[src/rtl/mdio_mgmt_responder.sv]
// Clause 22 MDIO responder: oversamples MDC/MDIO, serves register reads, reports writes.
// MDIO drive changes land <=4 clk after the MDC pin falls; no backpressure, the SMI master sets the pace.
module mdio_mgmt_responder #(
  parameter int          NUM_REGS     = 16,
  parameter logic [15:0] PHY_ID1      = 16'h0180,
  parameter logic [15:0] PHY_ID2      = 16'hDD00,
  parameter logic [15:0] CTRL_RESET   = 16'h1140,
  parameter int          PREAMBLE_MIN = 32,
  parameter int          TIMEOUT_CYC  = 4096
) (
  input  logic        clk,
  input  logic        rst,
  input  logic [4:0]  phy_addr,
  input  logic        mdc,
  input  logic        mdio_in,
  output logic        mdio_out,
  output logic        mdio_oe,
  input  logic [15:0] status_in,
  output logic [15:0] ctrl_reg,
  output logic        wr_valid,
  output logic [4:0]  wr_addr,
  output logic [15:0] wr_data,
  output logic        busy
);

  localparam int            TW        = $clog2(TIMEOUT_CYC + 1);
  localparam logic [TW-1:0] TMO_LIMIT = TW'(TIMEOUT_CYC);
  localparam logic [5:0]    PRE_MIN   = 6'(PREAMBLE_MIN);
  localparam logic [5:0]    REG_LIM   = 6'(NUM_REGS);

  typedef enum logic [2:0] {
    S_IDLE, S_ST2, S_OP, S_PHYAD, S_REGAD, S_TA, S_DATA, S_COMMIT
  } state_t;

  state_t        state, state_nxt;
  logic [1:0]    mdc_sync, mdio_sync;
  logic          mdc_q;
  logic          rise, fall, bit_in, timeout, stored;
  logic [5:0]    pre_cnt;
  logic [4:0]    bit_cnt, regad, shift5;
  logic [1:0]    shift2;
  logic [15:0]   in_sr, rd_sr, rdata;
  logic          is_read;
  logic [TW-1:0] tmo_cnt;
  logic [15:0]   regs [32];

  assign rise    = mdc_sync[1] & ~mdc_q;
  assign fall    = ~mdc_sync[1] & mdc_q;
  assign bit_in  = mdio_sync[1];
  assign shift2  = {in_sr[0], bit_in};
  assign shift5  = {in_sr[3:0], bit_in};
  assign timeout = (state != S_IDLE) && (tmo_cnt == TMO_LIMIT);
  assign stored  = ({1'b0, regad} >= 6'd4) && ({1'b0, regad} < REG_LIM);
  assign busy    = (state != S_IDLE);

  always_comb begin
    rdata = 16'h0000;
    case (regad)
      5'd0:    rdata = ctrl_reg;
      5'd1:    rdata = status_in;
      5'd2:    rdata = PHY_ID1;
      5'd3:    rdata = PHY_ID2;
      default: if (stored) rdata = regs[regad];
    endcase
  end

  always_ff @(posedge clk or posedge rst) begin
    if (rst) state <= S_IDLE;
    else     state <= state_nxt;
  end

  always_comb begin
    state_nxt = state;
    if (timeout) begin
      state_nxt = S_IDLE;
    end else begin
      case (state)
        S_IDLE:   if (rise && !bit_in && pre_cnt >= PRE_MIN) state_nxt = S_ST2;
        S_ST2:    if (rise) state_nxt = bit_in ? S_OP : S_IDLE;
        S_OP:     if (rise && bit_cnt == 5'd1)
                    state_nxt = (shift2 == 2'b10 || shift2 == 2'b01) ? S_PHYAD : S_IDLE;
        S_PHYAD:  if (rise && bit_cnt == 5'd4)
                    state_nxt = (shift5 == phy_addr) ? S_REGAD : S_IDLE;
        S_REGAD:  if (rise && bit_cnt == 5'd4) state_nxt = S_TA;
        S_TA: begin
          if (rise) begin
            if (is_read)                state_nxt = S_DATA;
            else if (bit_cnt == 5'd1)   state_nxt = (shift2 == 2'b10) ? S_DATA : S_IDLE;
          end
        end
        S_DATA: begin
          if (is_read) begin
            if (fall && bit_cnt == 5'd16) state_nxt = S_IDLE;
          end else if (rise && bit_cnt == 5'd15) begin
            state_nxt = S_COMMIT;
          end
        end
        S_COMMIT: state_nxt = S_IDLE;
        default:  state_nxt = S_IDLE;
      endcase
    end
  end

  always_ff @(posedge clk or posedge rst) begin
    if (rst) begin
      mdc_sync  <= '0;
      mdio_sync <= '0;
      mdc_q     <= 1'b0;
      tmo_cnt   <= '0;
      pre_cnt   <= '0;
      bit_cnt   <= '0;
      in_sr     <= '0;
      rd_sr     <= '0;
      regad     <= '0;
      is_read   <= 1'b0;
      mdio_out  <= 1'b0;
      mdio_oe   <= 1'b0;
      wr_valid  <= 1'b0;
      wr_addr   <= '0;
      wr_data   <= '0;
      ctrl_reg  <= CTRL_RESET;
      for (int i = 0; i < 32; i++) regs[i] <= '0;
    end else begin
      mdc_sync  <= {mdc_sync[0], mdc};
      mdio_sync <= {mdio_sync[0], mdio_in};
      mdc_q     <= mdc_sync[1];
      tmo_cnt   <= (state == S_IDLE || rise) ? '0 : tmo_cnt + 1'b1;

      // Preamble only accumulates while idle, so every frame needs a fresh one.
      if (state != S_IDLE) pre_cnt <= '0;
      else if (rise)       pre_cnt <= !bit_in ? '0 : ((pre_cnt == 6'h3F) ? pre_cnt : pre_cnt + 1'b1);

      if (state_nxt != state) bit_cnt <= '0;
      else if (rise)          bit_cnt <= bit_cnt + 1'b1;

      if (rise) in_sr <= {in_sr[14:0], bit_in};
      if (state == S_OP && rise && bit_cnt == 5'd1)    is_read <= (shift2 == 2'b10);
      if (state == S_REGAD && rise && bit_cnt == 5'd4) regad   <= shift5;

      if (timeout) begin
        mdio_oe  <= 1'b0;
        mdio_out <= 1'b0;
      end else if (state == S_TA && is_read && fall) begin
        mdio_oe  <= 1'b1;
        mdio_out <= 1'b0;
        rd_sr    <= rdata;
      end else if (state == S_DATA && is_read && fall) begin
        if (bit_cnt == 5'd16) begin
          mdio_oe  <= 1'b0;
          mdio_out <= 1'b0;
        end else begin
          mdio_out <= rd_sr[15];
          rd_sr    <= {rd_sr[14:0], 1'b0};
        end
      end

      wr_valid <= 1'b0;
      if (state == S_COMMIT) begin
        wr_valid <= 1'b1;
        wr_addr  <= regad;
        wr_data  <= in_sr;
        // Soft-reset bit self-clears, but the notification still carries what was written.
        if (regad == 5'd0) ctrl_reg     <= {1'b0, in_sr[14:0]};
        else if (stored)   regs[regad]  <= in_sr;
      end
    end
  end

endmodule
[config.mk]
export PLATFORM = asap7
export DESIGN_NAME = mdio_mgmt_responder
export DESIGN_NICKNAME = d
export VERILOG_FILES = /design/src/rtl/mdio_mgmt_responder.sv
export SDC_FILE = /design/constraint.sdc
export NUM_CORES = 1
export LEC_CHECK = 0
export BUFFER_PORTS_ARGS = -buffer_cell BUFx2_ASAP7_75t_R
export CORE_AREA = 3 3 22.7 22.9
export CORNER = BC
export CTS_BUF_LIST = BUFx8_ASAP7_75t_R
export DETAILED_ROUTE_END_ITERATION = 12
export DIE_AREA = 0 0 25.7 25.9
export PLACE_DENSITY = 0.82
export SYNTH_ARGS = -nofsm -noshare
export SYNTH_HDL_FRONTEND = slang
export SYNTH_SLANG_ARGS = --single-unit
[constraint.sdc]
# times in ps, capacitances in fF
create_clock -name clk -period 830 [get_ports clk]
set_input_delay 0 -clock clk [delete_from_list [all_inputs] [get_ports clk]]
set_output_delay 0 -clock clk [all_outputs]
set_load 5 [all_outputs]
==> Word-level counts from Yosys, hierarchy flattened <==
Index checks and enable logic that the tools add are counted.
Widths: inputs -> output; s select.
{ "word_totals": {"reg_bits": 621, "latchBits": 0, "ramBits": 0, "mem_bits_ro": 0, "out_inout_bits": 41, "wordCells": 163, "mem_count": 0} }
{ "op_classes": {"addsub": 3, "n_mul": 0, "n_div": 0, "order_cmp": 5, "n_eq_ne": 22, "shift": 0, "mux": 44, "n_bitwise": 7, "n_reduce_logical": 33} }
{ "op_table": {"columns": ["op", "count"], "rows": [
  ["$bwmux 512", 1],
  ["$mux 16", 7],
  ["$bmux 16 s5", 1],
  ["$demux 16 s5", 1],
  ["$pmux 16 s4", 1],
  ["$mux 3", 14],
  ["$mux 6", 4],
  ["$pmux 3 s8", 1],
  ["$logic_and 1x1->1", 17],
  ["$add 13x1->13 const B", 1],
  ["$eq 13x13->1 const B", 1],
  ["$mux 13", 1],
  ["$eq 3x3->1 const B", 4],
  ["$ge 6x6->1 const B", 2],
  ["$eq 5x1->1 const B", 2],
  ["$eq 5x2->1 const B", 2],
  ["$mux 5", 2],
  ["$mux 1", 9],
  ["$reduce_bool 3->1", 3],
  ["$add 6x1->6 const B", 1],
  ["$eq 3x2->1 const B", 2],
  ["$eq 6x6->1 const B", 1],
  ["$lt 6x1->1 const B", 1],
  ["$not 5->6", 1],
  ["other kinds (23)", 34]
]} }

==> Depth between registers and ports, before layout <==
Gate-level depths: netlist of run 1.
{ "depth": {"depth_word": 9, "mapped_depth": 11} }

==> Worst setup path before layout of run 1 <==
Ideal clock, no wire load.
{ "synth_path": {"kind": "register to register", "startpoint": "register tmo_cnt[1]", "endpoint": "register tmo_cnt[12]", "setup_time_ps": 14.6, "arrival_time_ps": 223.5, "slack_ps": 591.9, "path_stages_with_launch": 8, "n_path_buf": 0, "synth_period_minus_slack_ps": 238.1, "path_cell_list": "DFFASRHQNx1 -> OR5x1 -> OR3x2 -> OR3x1 -> OR3x2 -> NOR2x2 -> XNOR2x1 -> AND2x4"} }
{ "synth_via": {"elab_chain_len": 2} }
{ "synth_lines": {"columns": ["element", "line", "source"], "rows": [
  ["from (decl)", "44", "logic [TW-1:0] tmo_cnt;"],
  ["from (signal assigned)", "127", "tmo_cnt <= (state == S_IDLE || rise) ? '0 : tmo_cnt + 1'b1;"],
  ["$add 13x1->13", "127", null],
  ["$mux 13", "127", null]
]} }
Every way passes these cells.
A chain may end at the register's enable or synchronous reset.

==> Final worst setup path of run 1 <==
{ "layout_path": {"startpoint": "register regad[3]", "endpoint": "register regs[368] in the netlist's numbering"} }
{ "layout_via": {"elab_chain_len": 6} }
{ "layout_lines": {"columns": ["element", "line", "source"], "rows": [
  ["from (decl)", "40", "logic [4:0] bit_cnt, regad, shift5;"],
  ["from (signal assigned)", "138", "if (state == S_REGAD && rise && bit_cnt == 5'd4) regad <= shift5;"],
  ["$not 5->6 (not written as such)", "164", "else if (stored) regs[regad] <= in_sr;"],
  ["$ge 6x6->1 (not written as such) / $lt 6x1->1 (equally long branches)", "164", null],
  ["$logic_and 1x1->1 (not written as such)", "164", null],
  ["$mux 16 (not written as such)", "164", null],
  ["$demux 16 s5", "164", null],
  ["$bwmux 512", "164", null],
  ["to (signal, indexed assignment)", "164", null],
  ["to (decl)", "45", "logic [15:0] regs [32];"]
]} }
Several ways; a longest one is shown, not always the timed one.

==> summary.txt, run 1 <==
Status
  • Status: complete, but fails checks
  • Failing checks: hold timing

Synthesis
  • Post-synthesis sequential area ratio: 49.08%
  • Simple-gate share of the synthesized area: 18.98%
  • Most area-consuming cells after synthesis: DFFASRHQNx1, AOI21x1, NAND2x1
  • Synth warnings: 1
  • Yosys reg bits: 301
  • Most used DFF post-synth: DFFASRHQNx1
  • Synth unique cells: 48
  • Cell Area, Synth: 232.5 um2
  • Mapped Avg Cell Area: 0.1503 um2
  • Synth top area share: 49.08%
  • Largest family of logic cells by synthesized area: compound AO/OA/AOI/OAI gates
  • Adder-Cell Fraction of Synth Area: 0%
  • Cells after synthesis: 1547
  • Post-synth ARST share: 100.0%
  • Post-synth top area cell: DFFASRHQNx1
  • Compound-Gate Fraction of Synth Area: 24.12%
  • XOR/XNOR share of the synthesized area: 1.041%

Critical path
  • CP required: 879 ps
  • Setup crit end kind: flip-flop
  • Flop-to-flop setup slack: 419 ps
  • Worst setup path startpoint: regad[3]
  • Reg2reg start: regad[3]
  • Arrival time worst endpoint: 460 ps
  • CP peak stage delay: 89 ps
  • CP Class: reg2reg
  • Type of element launching the critical path: flip-flop
  • Crit-path slowest cell: DFFASRHQNx1
  • Crit path max fanout: 22
  • Reg-to-Reg End: regs[368]
  • R2R depth: 5
  • Crit path cell chain: INVx1, OA211x2, AND3x1, NAND2x2, OA21x2
  • Crit path to: regs[368]

Drt
  • DR vias: 16380
  • Via-to-Cell Ratio: 7.899
  • First-pass detailed-route iteration total: 4
  • Final ANT Viol Nets: 0
  • M4 Wirelength: 808 um
  • Drt wl/cell: 2.621 um
  • Residual DRC: 0
  • Total wire length: 5436 um
  • M3 WL post-DR: 2795 um
  • DRT iter0 DRCs: 549
  • Routed length on M2: 1665 um

Clock tree
  • Post-cts sizing count: 0
  • Clock slew at reported path FFs: 13 ps
  • # clock sinks: 301
  • CTS root buffer: BUFx8
  • Post-CTS setup buffers: 0
  • H-tree depth: 2
  • Clock buffer depth: 3
  • CTS tree: built
  • CTS buffer count: 36
  • Clock latency on the worst-skew pair: 65 ps

Min path
  • Hold Crit Class: in2async

Placement
  • Placed cell area: 245.2 um2
  • DP Cell Count: 1938
  • # port buffers: 64
  • Worst slack, placed: 436.5 ps
  • Detail Placement HPWL: 3516 um
  • GPL Wtd Cong: 0.6217

Finish
  • Layout Cells excl Fill: 2074
  • Max reg flops: 192
  • Commonest non-fill, non-tap cells in the layout: DFFASRHQNx1, TIEHIx1, AOI21x1
  • Ant. Diodes: 0
  • Syn-to-layout area delta: 11.66%
  • Fin nets: 1930
  • Final Cell Area: 259.6 um2
  • Fraction of layout cells with a size suffix above 1: 29.90%
  • Largest Register: regs
  • Finished Core Util: 67.93%

Die
  • DIE AREA: 665.6 um2
  • Die H: 25.90 um
  • # IOs: 66
  • Core area: 382.1 um2
  • FP Rows: 72
  • Starting Density: 60.84%
  • Die W: 25.70 um

STA
  • Worst slew pin tran: 309.5 ps
  • Post-route minimum period: 411.1 ps
  • Fmax: 2.432 GHz
  • Final hold violations: 1
  • Period utilization: 49.53%
  • Hold WS: -0.6565 ps
  • Final worst slack: 418.9 ps
  • # setup viols final: 0
  • RSZ-0062 raised after global routing: no
  • Clock Skews: 4.928 ps
  • Max_slew headroom: 3.277%
  • Setup_tns: 0 ps
  • Slew Viols, Final: 0

Power
  • Total power: 1.137 mW
  • Leakage power: 132.4 nW
  • VDD IR max: 0.001968 V
  • Cell Pwr Density: 4381 nW/um2

Global routing
  • Total track usage: 9.535%
  • Remaining Overflow, GRT: 0
  • Number of global-route vias before repair: 14260
  • Largest net degree at the start of global routing: 113
  • First-pass GRT wire length: 8215 um

Job
  • Max-cap violations: 0
## metal layers
layer | share of wire [%] | vias up | GRT usage (%)
M6 | 0.055 | 2 | 0
M2 | 31 | 9035 | 21.31
M1 | - | 5651 | -
M5 | 3.0 | 9 | 2.060
M4 | 15 | 179 | 2.650
M3 | 51 | 1507 | 20.25
M7 | 0 | - | 0
## logic make-up after synthesis
kind of cell	after synthesis
compound gates	491
xor+xnor	15
buf+inv	252
simple gates	486
other cells	2
flops	301
## repair_timing
item                                   4_1_cts  5_1_grt
hold buffers                                73        0
setup endpoints to repair                    0        0
endpoints found under the hold margin       74        0
## worst min path at each step
stage                        to  slack [ps]
finish                regs[410]        -0.7
global route         wr_data[2]           1
CTS                    rd_sr[7]         0.2
detailed placement  mdc_sync[0]           1
global placement    mdc_sync[0]           1
floorplan           mdc_sync[0]         -10
## worst max-delay path: cells and delay by family (launching register included)
family / cells / cell delay (ps)
simple gates: 2 / 126
flops: 1 / 89
compound gates: 2 / 88
buf+inv: 1 / 75
## report_power, final
part	switching (mW)	internal, mW
combinational	0.154	0.102
clock	0.200	0.260
sequential	0.0749	0.346
## synthesized netlist by cell type (2+ instances only)
library cell and count:
AND2x2 142, AND2x4 9, AND3x1 82, AND3x2 2, AND4x1 14, AND5x1 2, AO21x1 57, AO221x1 16
AO22x1 7, AOI211x1 3, AOI21x1 175, BUFx2 88, BUFx3 25, BUFx4f 3, BUFx6f 7, DFFASRHQNx1 301
INVx1 126, INVx2 2, NAND2x1 152, NAND2x2 4, NOR2x1 16, OA211x2 56, OA21x2 119, OA222x2 10
OAI21x1 26, OAI22x1 16, OR2x2 12, OR3x1 35, OR3x2 2, OR4x1 6, OR5x1 3, XNOR2x2 5
XOR2x2 9
## cell type report
type | count | area [um2]
Tie cell | 302 | 13.21
Inverter | 129 | 5.730
Timing Repair Buffer | 143 | 10.69
Multi-Input combinational cell | 992 | 102.6
Fill cell | 1823 | 122.5
Clock inverter | 16 | 0.8019
Tap cell | 144 | 4.199
Clock buffer | 47 | 8.223
Sequential cell | 301 | 114.1
Power figures use the tool's default switching activity.
==> inputs of run 2 (changes only) <==
Settings changed: ABC_AREA from default to 1.
Clock period 830 ps to 407 ps, I/O delays scaled along.
==> summary.txt, run 2 <==
Status
  • Status: finished clean

Drt
  • Residual DRC: 0
  • DRT iter0 DRCs: 483
  • Drt wl/cell: 2.364 um
  • M4 Wirelength: 782 um
  • Total wire length: 5316 um
  • Via-to-Cell Ratio: 7.325
  • DR vias: 16470
  • M3 WL post-DR: 2801 um
  • Final ANT Viol Nets: 0
  • Routed length on M2: 1592 um
  • First-pass detailed-route iteration total: 4

Die
  • Die W: 25.70 um
  • FP Rows: 72
  • # IOs: 66
  • Core area: 382.1 um2
  • Die H: 25.90 um
  • DIE AREA: 665.6 um2
  • Starting Density: 60.93%

Clock tree
  • CTS tree: built
  • CTS buffer count: 36
  • H-tree depth: 2
  • Clock slew at reported path FFs: 12 ps
  • CTS root buffer: BUFx8
  • Clock buffer depth: 3
  • Post-CTS setup buffers: 0
  • # clock sinks: 301
  • Clock latency on the worst-skew pair: 64 ps

Critical path
  • Crit-path slowest cell: DFFASRHQNx1
  • Crit path max fanout: 15
  • Arrival time worst endpoint: 380 ps
  • CP peak stage delay: 78 ps
  • Setup crit end kind: flip-flop
  • Crit path cell chain: NAND2x2, INVx1, BUFx3, AND2x2, AO221x1, BUFx2, AOI21x1, BUFx2, OAI22x1
  • Most common cell on crit path: BUFx2
  • Flop-to-flop setup slack: 82 ps
  • CP required: 462 ps
  • Type of element launching the critical path: flip-flop
  • CP Class: reg2reg

Synthesis
  • Synth warnings: 1
  • Cell Area, Synth: 232.8 um2
  • Synth unique cells: 40
  • Post-synth ARST share: 100.0%
  • Post-synthesis sequential area ratio: 49.01%
  • Count leader, synth: DFFASRHQNx1
  • Synth top area share: 49.01%
  • Top cells by instance count after synthesis: DFFASRHQNx1, INVx1, AO21x1
  • Most area-consuming cells after synthesis: DFFASRHQNx1, AO21x1, NOR2x1
  • Yosys reg bits: 301
  • Post-synth top area cell: DFFASRHQNx1
  • Most used DFF post-synth: DFFASRHQNx1
  • Cells after synthesis: 1685
  • Mapped Avg Cell Area: 0.1382 um2

Power
  • Leakage power: 128.6 nW
  • Net Sw Power: 640.1 uW
  • Comb pwr share: 11.8%
  • Clock power frac: 48.8%
  • Total power: 1.951 mW
  • VDD IR max: 0.003097 V
  • Cell Pwr Density: 7394 nW/um2
  • Int Pwr: 1.310 mW
  • Sw Ratio: 32.82%
  • Power share of the sequential group: 39.4%

Finish
  • Multi-input gate area: 97.20 um2
  • Syn-to-layout area delta: 13.31%
  • Register area: 114.1 um2
  • Max reg flops: 192
  • Fraction of layout cells with a size suffix above 1: 15.77%
  • Fillcell total: 1891
  • Fin nets: 2104
  • Commonest non-fill, non-tap cells in the layout: DFFASRHQNx1, TIEHIx1, INVx1
  • Largest Register: regs
  • Ant. Diodes: 0

Global routing
  • First-pass GRT wire length: 8151 um
  • Total track usage: 9.425%
  • Number of global-route vias before repair: 14790
  • Remaining Overflow, GRT: 0
  • Largest net degree at the start of global routing: 121

Placement
  • Detail Placement HPWL: 3662 um
  • # port buffers: 64
  • GPL Wtd Cong: 0.5933

STA
  • Worst slew pin tran: 269.1 ps
  • Clock Skews: 4.644 ps
  • Final hold violations: 0
  • Max_slew headroom: 15.91%
  • Hold WS: 3.769 ps
  • RSZ-0062 raised after global routing: no
  • Slew Viols, Final: 0
  • # setup viols final: 0
  • Fmax: 3.079 GHz
  • Period utilization: 79.80%
  • Setup_tns: 0 ps
  • Post-route minimum period: 324.8 ps

Job
  • Max-cap violations: 0

Min path
  • Hold Crit Class: in2reg
run 2: kinds of logic (layout without fill, tap and decap cells):
group                     after synthesis  in the layout  synth area share (%)
other                                   2            302               0.03758
DFF                                   301            301                 49.01
and+or+nand+nor                       501            501                 19.78
buffers and inverters                 394            514                 9.200
xor gates and xnor gates               14             14                0.9644
AOI/OAI and AO/OA                     473            473                 21.00
run 2: layout make-up:
type | count | share of cell area, %
Sequential cell | 301 | 43.25
Multi-Input combinational cell | 988 | 36.85
Timing Repair Buffer | 170 | 5.030
Tie cell | 302 | 5.007
Inverter | 280 | 4.742
Clock buffer | 49 | 3.250
Tap cell | 144 | 1.592
Clock inverter | 15 | 0.2763
run 2: path summary, 6_finish.rpt:
| kind | start | end | cells past startpoint |
|---|---|---|---|
| min in group asynchronous | rst | regs[296] | 6 |
| setup / recovery | regad[0] | rd_sr[3] | 9 |
| setup reg to reg | regad[0] | rd_sr[3] | 9 |
| max in group asynchronous | rst | regs[321] | 7 |
| hold reg to reg | mdio_sync[0] | mdio_sync[1] | 1 |
| hold / removal | status_in[6] | rd_sr[6] | 7 |
run 2: per-stage QoR:
step                utilization, %  area (um2)  cells  setup WS, ps
floorplan                        -       246.0   1985         13.09
global placement             65.19       249.1   2111         102.8
detailed placement           65.19       249.1   2111         101.8
CTS                          69.04       263.8   2249         87.11
global route                 69.04       263.8   2249         76.78
finish                       69.04       263.8   2249         82.22
run 2: power by group through the flow:
stage / combinational [mW] / sequential, mW / clock [mW]
2_1_floorplan: 0.240 / 0.725 / 0
3_3_place_gp: 0.215 / 0.782 / 0
3_5_place_dp: 0.217 / 0.783 / 0
4_1_cts: 0.228 / 0.769 / 0.954
5_1_grt: 0.242 / 0.771 / 0.991
6_report: 0.230 / 0.768 / 0.952
run 2: timing repair:
action	CTS	global route
endpoints found under the hold margin	157	0
hold buffers	74	0
gates resized for setup	0	0
run 2: worst max-delay path: cells and delay by family (launching register included):
family                 cells  cell delay, ps
buffers and inverters      4             115
DFF                        1              78
and+or+nand+nor            2              74
AOI/OAI and AO/OA          3              43
run 2: per-layer routing:
| layer | share of wire, % | up-vias | global-route usage, % |
|---|---|---|---|
| M7 | 0 | - | 0 |
| M4 | 15 | 136 | 2.228 |
| M3 | 53 | 1416 | 20.61 |
| M5 | 2.6 | 0 | 1.995 |
| M6 | 0 | 0 | 0 |
| M1 | - | 5880 | - |
| M2 | 30 | 9041 | 20.73 |
==> inputs of run 3 (changes only) <==
Clock period 407 ps to 330 ps, I/O delays scaled along.
==> summary.txt, run 3 (synthesis results as in run 2) <==
Status
  • Status: finished clean

Global routing
  • Total track usage: 9.738%
  • Number of global-route vias before repair: 14940
  • Largest net degree at the start of global routing: 121
  • First-pass GRT wire length: 8373 um
  • Remaining Overflow, GRT: 0

Placement
  • Detail Placement HPWL: 3772 um
  • # port buffers: 64
  • GPL Wtd Cong: 0.5883
  • DP Cell Count: 2131

Die
  • DIE AREA: 665.6 um2
  • Core area: 382.1 um2
  • Die H: 25.90 um
  • FP Rows: 72
  • Starting Density: 60.93%
  • Die W: 25.70 um
  • # IOs: 66

Clock tree
  • CTS tree: built
  • Clock slew at reported path FFs: 11 ps
  • Clock buffer depth: 3
  • # clock sinks: 301
  • CTS root buffer: BUFx8
  • Post-cts sizing count: 0
  • Clock latency on the worst-skew pair: 63 ps
  • H-tree depth: 2
  • CTS buffer count: 36

Critical path
  • CP Class: reg2reg
  • Arrival time worst endpoint: 348 ps
  • CP required: 385 ps
  • Setup crit end kind: flip-flop
  • R2R depth: 10
  • Crit path max fanout: 15
  • Flop-to-flop setup slack: 37 ps
  • Type of element launching the critical path: flip-flop

STA
  • Max_slew headroom: 39.96%
  • Clock Skews: 4.772 ps
  • Period utilization: 88.91%
  • Setup_tns: 0 ps
  • RSZ-0062 raised after global routing: no
  • Worst slew pin tran: 192.1 ps
  • Post-route minimum period: 293.4 ps
  • # setup viols final: 0
  • Hold WS: 4.467 ps
  • Final hold violations: 0
  • Fmax: 3.408 GHz
  • Slew Viols, Final: 0

Finish
  • Ant. Diodes: 0
  • Max reg flops: 192
  • Fraction of layout cells with a size suffix above 1: 16.43%
  • Finished Core Util: 69.57%
  • Syn-to-layout area delta: 14.19%
  • Fin nets: 2121
  • Commonest non-fill, non-tap cells in the layout: DFFASRHQNx1, TIEHIx1, INVx1
  • Layout Cells excl Fill: 2262
  • Largest Register: regs

Power
  • Sw Ratio: 32.68%
  • Comb pwr share: 12.8%
  • Clock power frac: 48.8%
  • Cell Pwr Density: 9111 nW/um2
  • VDD IR max: 0.003472 V
  • Total power: 2.422 mW
  • Power share of the sequential group: 38.4%
  • Int Pwr: 1.631 mW
  • Net Sw Power: 791.6 uW
  • Leakage power: 132.1 nW

Drt
  • M3 WL post-DR: 2853 um
  • DRT iter0 DRCs: 460
  • DR vias: 16750
  • Residual DRC: 0
  • Drt wl/cell: 2.440 um
  • Total wire length: 5519 um
  • Final ANT Viol Nets: 0
  • Via-to-Cell Ratio: 7.406
  • First-pass detailed-route iteration total: 4
  • M4 Wirelength: 812 um
  • Routed length on M2: 1688 um

Min path
  • Hold Path Depth: 8
  • Hold Crit Class: in2reg

Job
  • Max-cap violations: 0
==> run 3: critical path: stages (launching register included) <==
cell and delay, ps:
DFFASRHQNx1 71, INVx2 20, OR3x1 36, NOR2x1 19
INVx1 40, AO21x1 31, AO21x1 18, BUFx2 15
AOI21x1 8, BUFx2 15, OAI22x1 8
==> run 3: timing repair <==
action                                  4_1_cts  5_1_grt
hold buffers                                 68        2
setup buffers                                 0        0
hold endpoints to repair                    150       34
endpoints found under the setup margin        0        0
==> run 3: power groups by stage <==
stage          Combinational, mW  Sequential [mW]  Clock [mW]
2_1_floorplan              0.296            0.894           0
3_3_place_gp               0.288            0.947           0
3_5_place_dp               0.290            0.947           0
4_1_cts                    0.304            0.929        1.18
5_1_grt                    0.324            0.932        1.22
6_report                   0.310            0.930        1.18
==> run 3: routing by layer <==
metal	GRT usage (%)	part of all wire, %
M2	21.82	31
M3	20.99	52
M4	2.347	15
M5	1.995	3.0
M6	0	0
M7	0	0
==> run 3: final timing paths <==
path                                  start            to
worst max-delay path               state[1]     rd_sr[15]
worst min-delay path            phy_addr[2]      state[2]
worst max register to register     state[1]     rd_sr[15]
worst min register to register  mdc_sync[0]   mdc_sync[1]
max in group asynchronous               rst     regs[362]
min in group asynchronous               rst  ctrl_reg[12]
==> run 3: layout make-up <==
type	count	area [um2]
clock inverters	10	0.4811
clock buffers	50	8.748
flip-flops and latches	301	114.1
repair buffers	187	15.40
multi-input cells	988	97.20
tie cells	302	13.21
fillers	1793	116.3
well taps	144	4.199
inverters	280	12.51
==> run 3: metrics by stage <==
stage	area, um2	setup WS [ps]
5_1_grt	265.9	30.53
2_1_floorplan	246.0	65.22
3_3_place_gp	251.2	54.63
6_report	265.9	36.59
4_1_cts	265.4	43.11
3_5_place_dp	251.2	53.06
